[src/rtl/alu_sequencer_if.sv]
// Request, response and ALU-side signals of the ALU front-end sequencer.
// The slave modport is the sequencer; the master modport is its environment.
interface alu_sequencer_if #(
    parameter int unsigned WIDTH = 32
);
    logic [1:0]       req_valid;
    logic [1:0]       req_ready_c;
    logic [3:0]       req_op0;
    logic [3:0]       req_op1;
    logic [WIDTH-1:0] req_a0;
    logic [WIDTH-1:0] req_a1;
    logic [WIDTH-1:0] req_b0;
    logic [WIDTH-1:0] req_b1;

    logic             rsp_valid;
    logic             rsp_ready;
    logic             rsp_id;
    logic [WIDTH-1:0] rsp_lo;
    logic [WIDTH-1:0] rsp_hi;
    logic             rsp_carry;
    logic             rsp_err;

    logic [WIDTH-1:0] alu_a;
    logic [WIDTH-1:0] alu_b;
    logic [12:0]      alu_instruc;
    logic [WIDTH-1:0] alu_result;
    logic [WIDTH-1:0] alu_result_hi;
    logic             alu_carry;

    logic             busy;

    modport slave (
        input  req_valid, req_op0, req_op1, req_a0, req_a1, req_b0, req_b1,
        input  rsp_ready, alu_result, alu_result_hi, alu_carry,
        output req_ready_c, rsp_valid, rsp_id, rsp_lo, rsp_hi, rsp_carry, rsp_err,
        output alu_a, alu_b, alu_instruc, busy
    );

    modport master (
        output req_valid, req_op0, req_op1, req_a0, req_a1, req_b0, req_b1,
        output rsp_ready, alu_result, alu_result_hi, alu_carry,
        input  req_ready_c, rsp_valid, rsp_id, rsp_lo, rsp_hi, rsp_carry, rsp_err,
        input  alu_a, alu_b, alu_instruc, busy
    );
endinterface

[src/rtl/alu_sequencer.sv]
// Round-robin two-requester front end for the one-hot-select ALU: decodes the
// opcode, holds operands for the op latency and keeps the response until taken.
module alu_sequencer #(
    parameter int unsigned WIDTH         = 32,
    parameter int unsigned MULDIV_CYCLES = 4
) (
    input  logic            clock_i,
    input  logic            clear_n_i,
    alu_sequencer_if.slave  bus
);
    localparam int unsigned SEL_W = 13;
    localparam int unsigned CNT_W = $clog2(MULDIV_CYCLES + 1);
    localparam logic [3:0]  OP_MUL  = 4'd4;
    localparam logic [3:0]  OP_DIV  = 4'd5;
    localparam logic [3:0]  OP_LAST = 4'd12;

    typedef enum logic [1:0] {S_IDLE, S_EXEC, S_DONE} state_e;

    state_e             state_q, state_d;
    logic [CNT_W-1:0]   cnt_q, cnt_d;
    logic               last_grant_q, last_grant_d;
    logic               own_q, own_d;
    logic [WIDTH-1:0]   alu_a_q, alu_a_d;
    logic [WIDTH-1:0]   alu_b_q, alu_b_d;
    logic [SEL_W-1:0]   alu_instruc_q, alu_instruc_d;
    logic               rsp_valid_q, rsp_valid_d;
    logic               rsp_id_q, rsp_id_d;
    logic [WIDTH-1:0]   rsp_lo_q, rsp_lo_d;
    logic [WIDTH-1:0]   rsp_hi_q, rsp_hi_d;
    logic               rsp_carry_q, rsp_carry_d;
    logic               rsp_err_q, rsp_err_d;
    logic               busy_q, busy_d;

    logic [1:0]         grant_c;
    logic [3:0]         sel_op;
    logic [WIDTH-1:0]   sel_a;
    logic [WIDTH-1:0]   sel_b;

    // Next-state, arbitration and response capture.
    always_comb begin
        state_d       = state_q;
        cnt_d         = cnt_q;
        last_grant_d  = last_grant_q;
        own_d         = own_q;
        alu_a_d       = alu_a_q;
        alu_b_d       = alu_b_q;
        alu_instruc_d = alu_instruc_q;
        rsp_valid_d   = rsp_valid_q;
        rsp_id_d      = rsp_id_q;
        rsp_lo_d      = rsp_lo_q;
        rsp_hi_d      = rsp_hi_q;
        rsp_carry_d   = rsp_carry_q;
        rsp_err_d     = rsp_err_q;
        grant_c       = 2'b00;
        sel_op        = bus.req_op0;
        sel_a         = bus.req_a0;
        sel_b         = bus.req_b0;

        unique case (state_q)
            S_IDLE: begin
                case (bus.req_valid)
                    2'b01:   grant_c = 2'b01;
                    2'b10:   grant_c = 2'b10;
                    2'b11:   grant_c = last_grant_q ? 2'b01 : 2'b10;
                    default: grant_c = 2'b00;
                endcase
                if (grant_c[1]) begin
                    sel_op = bus.req_op1;
                    sel_a  = bus.req_a1;
                    sel_b  = bus.req_b1;
                end
                if (grant_c != 2'b00) begin
                    own_d = grant_c[1];
                    if (sel_op > OP_LAST) begin
                        // Illegal opcode bypasses the ALU entirely.
                        state_d     = S_DONE;
                        rsp_valid_d = 1'b1;
                        rsp_err_d   = 1'b1;
                        rsp_lo_d    = '0;
                        rsp_hi_d    = '0;
                        rsp_carry_d = 1'b0;
                        rsp_id_d    = grant_c[1];
                    end else begin
                        state_d       = S_EXEC;
                        cnt_d         = (sel_op == OP_MUL || sel_op == OP_DIV) ?
                                        CNT_W'(MULDIV_CYCLES) : CNT_W'(1);
                        alu_instruc_d = SEL_W'(1) << sel_op;
                        alu_a_d       = sel_a;
                        alu_b_d       = sel_b;
                    end
                end
            end
            S_EXEC: begin
                cnt_d = cnt_q - CNT_W'(1);
                if (cnt_q == CNT_W'(1)) begin
                    state_d       = S_DONE;
                    rsp_valid_d   = 1'b1;
                    rsp_lo_d      = bus.alu_result;
                    rsp_hi_d      = bus.alu_result_hi;
                    rsp_carry_d   = bus.alu_carry;
                    rsp_err_d     = 1'b0;
                    rsp_id_d      = own_q;
                    alu_instruc_d = '0;
                    alu_a_d       = '0;
                    alu_b_d       = '0;
                end
            end
            S_DONE: begin
                if (bus.rsp_ready) begin
                    state_d      = S_IDLE;
                    rsp_valid_d  = 1'b0;
                    last_grant_d = rsp_id_q;
                end
            end
            default: state_d = S_IDLE;
        endcase

        busy_d = (state_d != S_IDLE);
    end

    always_ff @(posedge clock_i or negedge clear_n_i) begin
        if (!clear_n_i) begin
            state_q       <= S_IDLE;
            cnt_q         <= '0;
            last_grant_q  <= 1'b1;
            own_q         <= 1'b0;
            alu_a_q       <= '0;
            alu_b_q       <= '0;
            alu_instruc_q <= '0;
            rsp_valid_q   <= 1'b0;
            rsp_id_q      <= 1'b0;
            rsp_lo_q      <= '0;
            rsp_hi_q      <= '0;
            rsp_carry_q   <= 1'b0;
            rsp_err_q     <= 1'b0;
            busy_q        <= 1'b0;
        end else begin
            state_q       <= state_d;
            cnt_q         <= cnt_d;
            last_grant_q  <= last_grant_d;
            own_q         <= own_d;
            alu_a_q       <= alu_a_d;
            alu_b_q       <= alu_b_d;
            alu_instruc_q <= alu_instruc_d;
            rsp_valid_q   <= rsp_valid_d;
            rsp_id_q      <= rsp_id_d;
            rsp_lo_q      <= rsp_lo_d;
            rsp_hi_q      <= rsp_hi_d;
            rsp_carry_q   <= rsp_carry_d;
            rsp_err_q     <= rsp_err_d;
            busy_q        <= busy_d;
        end
    end

    // Ready is gated by reset so it reads 0 while clear_n is low.
    assign bus.req_ready_c = grant_c & {2{clear_n_i}};
    assign bus.rsp_valid   = rsp_valid_q;
    assign bus.rsp_id      = rsp_id_q;
    assign bus.rsp_lo      = rsp_lo_q;
    assign bus.rsp_hi      = rsp_hi_q;
    assign bus.rsp_carry   = rsp_carry_q;
    assign bus.rsp_err     = rsp_err_q;
    assign bus.alu_a       = alu_a_q;
    assign bus.alu_b       = alu_b_q;
    assign bus.alu_instruc = alu_instruc_q;
    assign bus.busy        = busy_q;
endmodule

[src/flat_wrapper.sv]
// flat-port wrapper written by rule: the top's interface ports become plain ports
module alu_sequencer_flat 
#(
    parameter int unsigned WIDTH         = 32,
    parameter int unsigned MULDIV_CYCLES = 4
)
  (clock_i, clear_n_i, bus_req_valid, bus_req_op0, bus_req_op1, bus_req_a0, bus_req_a1, bus_req_b0, bus_req_b1, bus_rsp_ready, bus_alu_result, bus_alu_result_hi, bus_alu_carry, bus_req_ready_c, bus_rsp_valid, bus_rsp_id, bus_rsp_lo, bus_rsp_hi, bus_rsp_carry, bus_rsp_err, bus_alu_a, bus_alu_b, bus_alu_instruc, bus_busy);
  alu_sequencer_if #(.WIDTH(WIDTH)) bus_i ();
  input  logic clock_i;
  input  logic clear_n_i;
  input wire logic [$bits(bus_i.req_valid)-1:0] bus_req_valid;
  input wire logic [$bits(bus_i.req_op0)-1:0] bus_req_op0;
  input wire logic [$bits(bus_i.req_op1)-1:0] bus_req_op1;
  input wire logic [$bits(bus_i.req_a0)-1:0] bus_req_a0;
  input wire logic [$bits(bus_i.req_a1)-1:0] bus_req_a1;
  input wire logic [$bits(bus_i.req_b0)-1:0] bus_req_b0;
  input wire logic [$bits(bus_i.req_b1)-1:0] bus_req_b1;
  input wire logic [$bits(bus_i.rsp_ready)-1:0] bus_rsp_ready;
  input wire logic [$bits(bus_i.alu_result)-1:0] bus_alu_result;
  input wire logic [$bits(bus_i.alu_result_hi)-1:0] bus_alu_result_hi;
  input wire logic [$bits(bus_i.alu_carry)-1:0] bus_alu_carry;
  output wire logic [$bits(bus_i.req_ready_c)-1:0] bus_req_ready_c;
  output wire logic [$bits(bus_i.rsp_valid)-1:0] bus_rsp_valid;
  output wire logic [$bits(bus_i.rsp_id)-1:0] bus_rsp_id;
  output wire logic [$bits(bus_i.rsp_lo)-1:0] bus_rsp_lo;
  output wire logic [$bits(bus_i.rsp_hi)-1:0] bus_rsp_hi;
  output wire logic [$bits(bus_i.rsp_carry)-1:0] bus_rsp_carry;
  output wire logic [$bits(bus_i.rsp_err)-1:0] bus_rsp_err;
  output wire logic [$bits(bus_i.alu_a)-1:0] bus_alu_a;
  output wire logic [$bits(bus_i.alu_b)-1:0] bus_alu_b;
  output wire logic [$bits(bus_i.alu_instruc)-1:0] bus_alu_instruc;
  output wire logic [$bits(bus_i.busy)-1:0] bus_busy;
  assign bus_i.req_valid = bus_req_valid;
  assign bus_i.req_op0 = bus_req_op0;
  assign bus_i.req_op1 = bus_req_op1;
  assign bus_i.req_a0 = bus_req_a0;
  assign bus_i.req_a1 = bus_req_a1;
  assign bus_i.req_b0 = bus_req_b0;
  assign bus_i.req_b1 = bus_req_b1;
  assign bus_i.rsp_ready = bus_rsp_ready;
  assign bus_i.alu_result = bus_alu_result;
  assign bus_i.alu_result_hi = bus_alu_result_hi;
  assign bus_i.alu_carry = bus_alu_carry;
  assign bus_req_ready_c = bus_i.req_ready_c;
  assign bus_rsp_valid = bus_i.rsp_valid;
  assign bus_rsp_id = bus_i.rsp_id;
  assign bus_rsp_lo = bus_i.rsp_lo;
  assign bus_rsp_hi = bus_i.rsp_hi;
  assign bus_rsp_carry = bus_i.rsp_carry;
  assign bus_rsp_err = bus_i.rsp_err;
  assign bus_alu_a = bus_i.alu_a;
  assign bus_alu_b = bus_i.alu_b;
  assign bus_alu_instruc = bus_i.alu_instruc;
  assign bus_busy = bus_i.busy;
  alu_sequencer #(.WIDTH(WIDTH), .MULDIV_CYCLES(MULDIV_CYCLES)) u_core (.clock_i(clock_i), .clear_n_i(clear_n_i), .bus(bus_i));
endmodule
[config.mk]
export PLATFORM = ihp-sg13g2
export DESIGN_NAME = alu_sequencer_flat
export DESIGN_NICKNAME = d
export VERILOG_FILES = /design/src/rtl/alu_sequencer_if.sv /design/src/rtl/alu_sequencer.sv /design/src/flat_wrapper.sv
export SDC_FILE = /design/constraint.sdc
export NUM_CORES = 1
export LEC_CHECK = 0
export ABC_AREA = 1
export BUFFER_PORTS_ARGS = -buffer_cell sg13g2_buf_2
export CAP_MARGIN = 10
export CORE_ASPECT_RATIO = 1.75
export CORE_MARGIN = 22
export CORE_UTILIZATION = 55
export CTS_CLUSTER_SIZE = 6
export DETAILED_ROUTE_END_ITERATION = 12
export HOLD_SLACK_MARGIN = 0.1
export PLACE_DENSITY_LB_ADDON = 0.1
export SLEW_MARGIN = 20
export SYNTH_ARGS = -nofsm -noshare
export SYNTH_HDL_FRONTEND = slang
export SYNTH_SLANG_ARGS = --single-unit
[constraint.sdc]
create_clock -name clock_i -period 2.5 [get_ports clock_i]
set_input_delay 0.125 -clock clock_i [delete_from_list [all_inputs] [get_ports clock_i]]
set_output_delay 0.125 -clock clock_i [all_outputs]
set_load 0.01 [all_outputs]
* Yosys cells after proc, flatten, opt, wreduce, memory -nomap -nowiden
Index checks and enable logic that the tools add are counted.
Widths: inputs -> output; s select.
** Word-level totals
- RAM bits :: 0
- Output and inout port bits :: 148
- Bits in read-only memories :: 0
- Word-level logic and storage cells :: 92
- Memories :: 0
- Input bits :: 206
- Register bits after elaboration :: 153
- Bits in latches :: 0
** Operators by class
- $add $sub $neg :: 1
- Bitwise gates (word level) :: 1
- Reduce and logical (&&, ||, !) cells :: 12
- Divide/modulo/power cells :: 0
- Magnitude comparators :: 1
- Equal/unequal tests :: 13
- Multiplexer cells :: 49
- $mul :: 0
- Shift operators :: 1
** Operator list (number)
- $mux 32 :: 11
- $pmux 32 s2 :: 4
- $mux 13 :: 3
- $pmux 13 s2 :: 1
- $mux 2 :: 7
- $shl 1x4->13 const A :: 1
- $pmux 2 s3 :: 2
- $mux 1 :: 11
- $mux 3 :: 3
- $eq 4x3->1 const B :: 2
- $mux 4 :: 2
- $reduce_and 4->1 :: 2
- $eq 2x2->1 const B :: 3
- $ne 2x1->1 const B :: 3
- $pmux 1 s2 :: 3
- $pmux 3 s2 :: 1
- $reduce_bool 2->1 :: 3
- $reduce_and 5->1 :: 1
- $eq 2x1->1 const B :: 2
- $gt 4x4->1 const B :: 1
- $ne 2x2->1 const B :: 2
- $reduce_and 2->1 :: 2
- $eq 3x1->1 const B :: 1
- $pmux 1 s3 :: 1
- 6 further kinds :: 6

* Logic depth before layout (Yosys ltp)
Gate-level depths: netlist of run 1.
- Depth in word-level cells :: 11
- Gate-level depth with buffers :: 17
- Mapped depth without buffers :: 11

* Worst setup path before layout of run 1
Ideal clock, no wire load.
- Path kind :: flip-flop to flip-flop
- Start :: reg u_core.last_grant_q
- End :: reg u_core.alu_b_q[10], in the netlist u_core.bus.alu_b[10]
- Period minus slack after synthesis :: 1.323 ns
- Path buffers :: 6
- Stages on the path, launching flop included :: 17
- Library setup time :: 0.120 ns
- Data required time :: 2.380 ns
- Arrival time :: 1.203 ns
- Setup slack :: 1.177 ns
- Path through :: dfrbpq_1 inv_2 nand2_2 buf_8 nand2_2 buf_8 nand2b_1 nand2_1 nor2_2 nand3_1 buf_8 nand3_1 buf_8 buf_8 buf_8 nand2_2 nand2_1
** On the way
- Longest elaborated chain between the ends :: 8
- Elaborated cells on any way between the ends :: 14
- Classes of those cells :: order compare: 1; eq/ne: 2; mux: 9; reduce/logical: 2
** RTL lines
- start: declaration :: line alu_sequencer.sv:21 : logic last_grant_q, last_grant_d;
- start signal: assignment :: line alu_sequencer.sv:140 : last_grant_q <= last_grant_d;
- $mux 2 (*) :: line alu_sequencer.sv:64 : 2'b11: grant_c = last_grant_q ? 2'b01 : 2'b10;
- $pmux 2 s3 (*) :: line alu_sequencer.sv:61 : case (bus.req_valid)
- $mux 2 (*) :: line alu_sequencer.sv:59 : unique case (state_q)
- $mux 4 :: line alu_sequencer.sv:67 : if (grant_c[1]) begin
- $mux 4 :: line alu_sequencer.sv:59
- $gt 4x4->1 :: line alu_sequencer.sv:74 : if (sel_op > OP_LAST) begin
- $ne 2x2->1 (no line)
- $reduce_and 4->1 (no line)
- end signal: assignment :: line alu_sequencer.sv:143 : alu_b_q <= alu_b_d;
- end: declaration :: line alu_sequencer.sv:24 : logic [WIDTH-1:0] alu_b_q, alu_b_d;
Mark *: on every way between the ends. The rest lies on a longest branch, timed or not. The select of a mux whose other input is x is not followed.
A chain may end at the register's enable or synchronous reset.

* Worst setup path after layout of run 1
- Start :: in bus_req_valid[0]
- End :: reg u_core.alu_b_q[16], in the netlist u_core.bus.alu_b[16]
** On the way
- Longest elaborated chain between the ends :: 8
- Elaborated cells on any way between the ends :: 16
- Classes of those cells :: order compare: 1; eq/ne: 5; mux: 8; reduce/logical: 2
** RTL lines
- start: declaration :: line flat_wrapper.sv:11 : input wire logic [$bits(bus_i.req_valid)-1:0] bus_req_valid;
- $eq 2x2->1 / $eq 2x1->1 (equally long branches) :: line alu_sequencer.sv:61
- $pmux 2 s3 (*) :: line alu_sequencer.sv:61
- $mux 2 (*) :: line alu_sequencer.sv:59
- $mux 4 :: line alu_sequencer.sv:67
- $mux 4 :: line alu_sequencer.sv:59
- $gt 4x4->1 :: line alu_sequencer.sv:74
- $ne 2x2->1 (no line)
- $reduce_and 4->1 (no line)
Marked as above.

==> qor.yml, run 1 <==
run_status:
  status: "finished with violations"
  violations: "max-fanout violations"
sta:
  min_period_over_period: 0.9186
  period_minus_slack_ps: 2296
  maxSlewViolCount: 0
  worst_pin_slew_ps: 390.1
  final.setup.tns_ps: 0
  fin_skew_ps: 8.606
  max_freq_ghz: 0.4355
  rsz0062_at_grt: "false"
  setup_viol: 0
  hold_viol: 0
  drv_fanout: 1
  slew_headroom: 0.8444
  hold_slack_ps: 142.5
logic_synthesis:
  yosysTopAreaCellShare: 0.4910
  seq_area_frac_synth: 0.4910
  synth_fp_nets: 1260
  synth_seq_cells: 153
  yosysTopAreaCell: "dfrbpq_1"
  synthTopCellsByArea: "dfrbpq_1, nand2_1, nand4_1, o21ai_1, a21oi_1"
  synth_warnings: 1
  synth_top_flop_cell: "dfrbpq_1"
  syn-cell-area_mm2: 0.01527
  synth_cell_types: 21
  syn_avg_cell_area_um2: 14.48
  syn_inst: 1054
placed_design:
  place_congestion: 0.6273
  io_buffer_count: 353
  hpwl_um: 33170
job:
  maxCapViolCount: 0
global_route:
  grt_pass1_wl_um: 76380
  grt_pass1_vias: 10220
  grt_overflow_total: 0
  grtUsageTotal: 0.1512
  antenna_found_initial: 0
  grt_max_degree: 17
drt:
  first_pass_iters: 4
  vias_per_cell: 6.146
  via_count: 10600
  drtIter0Drc: 907
  routed_wirelength_um: 51500
  routedWlPerCell_um: 29.87
  drc: 0
  ant_nets: 0
worst_hold_path:
  hold_class: "in -> reg"
  min_delay_path_depth: 5
  hp-start: "bus_req_b1[29]"
  holdPathEnd: "u_core.bus.alu_b[29]"
setup_path:
  critPathCaptureType: "register"
  critPathSlowestCell: "dlygate4sd3_1"
  cp_num_buf_inv: 8
  rr_endpoint: "u_core.bus.alu_b[16]"
  crit_chain: "dlygate4sd3_1 -> buf_2 -> nand2_2 -> nand2_2 -> buf_1 -> buf_1 -> buf_1 -> buf_1 -> buf_1 -> o21ai_1 -> a21oi_1 -> dlygate4sd3_1 -> nand4_1 -> nand2_1"
  criticalPathCategory: "in -> reg"
  path_delay_family: "buffers and inverters"
  worstRegToRegCells: 13
  required_ps: 2740
  crit_path_max_fanout: 8
  slowest_delay_ps: 390
  start_kind: "primary input"
  r2r_start: "u_core.last_grant_q"
  r2r_slack_ps: 220
  cpMostUsedCell: "buf_1"
  arrival_ps: 2530
  critPathLaunch: "bus_req_valid[0]"
power:
  p_total_mw: 12.56
  irDropWorstVdd_mv: 17.27
  pwr_density_cell_mw_per_mm2: 537.7
  p_leak_nw: 515.3
cts:
  clk_path_buf_depth: 3
  numCtsBuffers: 49
  clk_latency_ps: 370
  cts_tree: "built"
  path_clk_slew_ps: 20
  clock_sinks: 153
  cts_max_level: 5
  root_buffer: "buf_8"
  cts_setup_buffers: 0
  cts_resized: 0
floorplanning:
  die_y_um: 264.4
  core_area_mm2: 0.02757
  die_area_mm2: 0.04493
  floorplan.initialDensity: 0.5537
  num_tap_cells: 0
  io_pins: 354
  dieWidth_um: 169.9
  rows: 58
layout:
  final_common_cell: "buf_2"
  n_antenna_cell: 0
  fin_nets: 1925
  syn2layout_area_growth_pct: 52.96
  mostFrequentLayoutCells: "buf_2, nand2_1, dlygate4sd3_1, buf_1, dfrbpq_1"
  drive_above_1_share: 0.2494
[cells in the mapped netlist (2+ instances only)]
cell type and count:
nand2b_1 3, nor2_1 11, buf_2 15, nand2_1 303, nor3_1 10, buf_8 12
a21oi_1 69, o21ai_1 71, nor2_2 2, nand4_1 144, nor2b_1 67, buf_4 10
nand2_2 19, inv_1 79, nand3_1 19, dfrbpq_1 153, buf_1 63
[layout make-up]
class                      count  area [um2]
timing repair buffer         715        7610
clock inverter                 7       38.10
fill                         887        4220
inverter                      80       437.3
sequential                   153        7495
clock buffer                  49        1504
multi-input combinational    720        6267
[through the flow]
step / area (um2) / utilization / std cells / setup slack, ps
2_1_floorplan: 15270 / - / 1054 / 1177
3_3_place_gp: 18620 / 0.6752 / 1472 / 633.8
3_5_place_dp: 18620 / 0.6755 / 1473 / 513.0
4_1_cts: 23350 / 0.8469 / 1724 / 403.6
5_1_grt: 23350 / 0.8469 / 1724 / 92.13
6_report: 23350 / 0.8469 / 1724 / 203.6
[flip-flops by register name, indices dropped and copies added, names as in the netlist]
register and count:
u_core.bus.alu_a 32, u_core.bus.alu_b 32, u_core.bus.alu_instruc 13, u_core.bus.busy 1, u_core.bus.rsp_carry 1, u_core.bus.rsp_err 1
u_core.bus.rsp_hi 32, u_core.bus.rsp_id 1, u_core.bus.rsp_lo 32, u_core.bus.rsp_valid 1, u_core.cnt_q 3, u_core.last_grant_q 1
u_core.own_q 1, u_core.state_q 2
[how the worst max path moves through the flow]
stage / end / cells after the start
floorplan: u_core.bus.alu_b[10] / 16
global placement: u_core.bus.rsp_lo[18] / 15
detailed placement: u_core.bus.rsp_lo[8] / 15
CTS: u_core.bus.alu_b[18] / 13
global route: u_core.bus.alu_b[14] / 13
finish: u_core.bus.alu_b[16] / 14
[report_power, final]
group          total (mW)  switching [mW]  internal (mW)
sequential           4.95           0.337           4.61
clock                2.77           0.861           1.90
combinational        4.84            2.84           2.00
total                12.6            4.04           8.52
[worst register-to-register path, stage by stage (launching register included)]
cell and delay, ps:
dfrbpq_1 190, inv_2 30, nand2_2 60, nand2_2 80, buf_1 150, buf_1 200, buf_1 230, buf_1 180
buf_1 210, o21ai_1 110, a21oi_1 80, dlygate4sd3_1 390, nand4_1 170, nand2_1 70
[repair_timing]
action                     in CTS  in global routing
hold buffers                  195                  0
setup endpoints to repair       0                  0
hold endpoints to repair      132                  0
[kinds of logic after synthesis]
| logic type | after synthesis | synth area share |
|---|---|---|
| buf+inv | 181 | 0.09853 |
| compound gates | 140 | 0.08319 |
| flops | 153 | 0.4910 |
| simple gates | 580 | 0.3273 |
[routing by layer]
layer	track usage	wire length, um
Metal2	0.3811	24100
Metal3	0.2304	23460
Metal4	0.01169	3930
Metal5	0	5
No activity file was read; power rests on OpenSTA's default activity.
==> run 2, diff against run 1 <==
==> constraint.sdc (replaced) <==
create_clock -name clock_i -period 2.8 [get_ports clock_i]
set_input_delay 0.14 -clock clock_i [delete_from_list [all_inputs] [get_ports clock_i]]
set_output_delay 0.14 -clock clock_i [all_outputs]
set_load 0.01 [all_outputs]
==> run 2 against run 1 <==
Effect of this change: the run still ends with max-fanout violations unresolved; sequential share of layout area about the same; worst hold slack better by 3.9 ps; register-to-register slack improved by 260 ps; sequential cell count stayed put; count of clock-buffer cells in the layout stayed put; combinational power is 11% lower; die area stayed put; via count is 0.52% lower; critical endpoint is now u_core.bus.alu_b[2].
==> qor.yml, run 2 (synthesis gave the netlist of run 1 again) <==
cts:
  cts_tree: "built"  # unchanged
  ctsHoldBuffers: 195  # unchanged
  numCtsBuffers: 49  # unchanged
  path_clk_slew_ps: 30  # was 20 ps
  cts_setup_buffers: 0  # unchanged
  cts_max_level: 5  # unchanged
  clock_sinks: 153  # unchanged
  cts_resized: 0  # unchanged
  clk_path_buf_depth: 3  # unchanged
  clk_latency_ps: 370  # about the same
  root_buffer: "buf_8"  # unchanged
sta:
  fin_skew_ps: 16.27  # was 8.606 ps
  drv_fanout: 1  # unchanged
  slew_headroom: 0.8557  # was 0.8444
  period_minus_slack_ps: 2352
  hold_viol: 0  # unchanged
  worst_pin_slew_ps: 361.8  # was 390.1 ps
  final.setup.tns_ps: 0  # unchanged
  maxSlewViolCount: 0  # unchanged
  rsz0062_at_grt: "false"  # unchanged
  setup_viol: 0  # unchanged
  min_period_over_period: 0.8398
  max_freq_ghz: 0.4253
drt:
  ant_nets: 0  # unchanged
  drtIter0Drc: 845  # was 907
  via_count: 10540  # was 10600
  routed_wirelength_um: 51550  # was 51500 um
  drc: 0  # unchanged
  first_pass_iters: 5  # was 4
  routedWlPerCell_um: 29.95  # was 29.87 um
  vias_per_cell: 6.124  # was 6.146
power:
  irDropWorstVdd_mv: 38.87  # was 17.27 mV
  pwr_density_cell_mw_per_mm2: 480.2  # was 537.7 mW/mm2
  p_comb_frac: 0.386  # about the same
  intPower_mw: 7.589  # was 8.516 mW
  swShare: 0.3222  # was 0.3217
  clkPwrFrac: 0.219  # was 0.220
  p_seq_frac: 0.394  # about the same
  p_leak_nw: 519.7  # was 515.3 nW
  p_sw_mw: 3.607  # was 4.039 mW
  p_total_mw: 11.20  # was 12.56 mW
global_route:
  grt_max_degree: 17  # unchanged
  grtUsageTotal: 0.1529  # was 0.1512
  grt_pass1_wl_um: 77340  # was 76380 um
  grt_pass1_vias: 10360  # was 10220
  grt_overflow_total: 0  # unchanged
  antenna_found_initial: 0  # unchanged
setup_path:
  criticalPathCategory: "in -> reg"  # unchanged
  critPathLaunch: "bus_req_valid[0]"  # unchanged
  crit_path_max_fanout: 8  # unchanged
  r2r_start: "u_core.last_grant_q"  # unchanged
  start_kind: "primary input"  # unchanged
  rr_endpoint: "u_core.bus.alu_b[2]"  # was u_core.bus.alu_b[16]
  arrival_ps: 2590  # was 2530 ps
  required_ps: 3040  # was 2740 ps
  r2r_slack_ps: 480  # was 220 ps
  crit_chain: "dlygate4sd3_1 -> buf_2 -> nand2_2 -> nand2_2 -> buf_1 -> buf_1 -> buf_1 -> buf_1 -> buf_1 -> o21ai_1 -> a21oi_1 -> dlygate4sd3_1 -> nand4_1 -> nand2_1"  # unchanged
  critPathCaptureType: "register"  # unchanged
  slowest_delay_ps: 400  # was 390 ps
  worstRegToRegCells: 13  # unchanged
  critPathSlowestCell: "dlygate4sd3_1"  # unchanged
  cpMostUsedCell: "buf_1"  # unchanged
floorplanning:
  die_area_mm2: 0.04493  # unchanged
  core_area_mm2: 0.02757  # unchanged
  floorplan.initialDensity: 0.5537  # unchanged
  io_pins: 354  # unchanged
  die_y_um: 264.4  # unchanged
  num_tap_cells: 0  # unchanged
  dieWidth_um: 169.9  # unchanged
  rows: 58  # unchanged
placed_design:
  io_buffer_count: 353  # unchanged
  hpwl_um: 33070  # was 33170 um
  dpl-instance-area_mm2: 0.01859  # was 0.01862 mm2
  place_congestion: 0.6230  # was 0.6273
layout:
  n_antenna_cell: 0  # unchanged
  stdcell_area_mm2: 0.02332  # was 0.02335 mm2
  fin_nets: 1922  # was 1925
  drive_above_1_share: 0.2464  # was 0.2494
  final_util: 0.8457  # was 0.8469
  syn2layout_area_growth_pct: 52.75  # was 52.96%
  final_common_cell: "buf_2"  # unchanged
  mostFrequentLayoutCells: "buf_2, nand2_1, dlygate4sd3_1, buf_1, dfrbpq_1"  # unchanged
job:
  maxCapViolCount: 0  # unchanged
run_status:
  status: "finished with violations"  # unchanged
  violations: "max-fanout violations"  # unchanged
worst_hold_path:
  hold_class: "in -> reg"  # unchanged
  min_delay_path_depth: 5  # unchanged
  hp-start: "bus_req_b1[22]"  # was bus_req_b1[29]
  holdPathEnd: "u_core.bus.alu_b[22]"  # was u_core.bus.alu_b[29]
run 2: cell count changes in the layout (fill, tap and decap cells not counted):
cell,before,now
buf_2,359,353
buf_1,161,164
run 2: power by group through the flow:
| stage | Combinational, mW | Sequential (mW) | Clock [mW] |
|---|---|---|---|
| after floorplan | 2.25 | 4.50 | 0 |
| after global placement | 3.44 | 4.39 | 0 |
| after detailed placement | 3.51 | 4.40 | 0 |
| after CTS | 4.04 | 4.39 | 2.45 |
| after global routing | 4.70 | 4.46 | 2.57 |
| final | 4.33 | 4.41 | 2.46 |
run 2: how the worst max path moves through the flow:
stage	to	depth (start not counted)
floorplan	u_core.bus.alu_b[10]	16
global placement	u_core.bus.alu_instruc[6]	14
detailed placement	u_core.bus.alu_instruc[6]	14
CTS	u_core.bus.alu_instruc[7]	14
global route	u_core.bus.alu_b[2]	13
finish	u_core.bus.alu_b[2]	14
run 2: cell type report:
type                            count  area, um2
Clock buffer                       49       1504
Clock inverter                      7      38.10
Fill cell                         872       4253
Inverter                           80      437.3
Multi-Input combinational cell    720       6267
Sequential cell                   153       7495
Timing Repair Buffer              712       7577
run 2: per-stage QoR:
step                      setup WS, ps  instances  hold WS [ps]
after global routing             371.8       1721         146.6
after global placement           754.0       1470         274.7
after detailed placement         668.3       1470         277.2
after floorplan                   1477       1054         237.0
after CTS                        658.4       1721         105.5
final                            448.5       1721         146.4
run 2: critical path, delay by kind of cell:
kind | cells | cell delay [ps]
buf+inv | 8 | 1900
compound gates | 2 | 210
simple gates | 4 | 340
run 2: routing by layer:
metal,GRT usage,wire (um),vias up,part of all wire
Metal1,-,-,4963,-
Metal2,0.3828,24150,4907,0.47
Metal3,0.2305,23010,656,0.45
Metal4,0.01784,4351,14,0.084
Metal5,0,40,-,0.00078
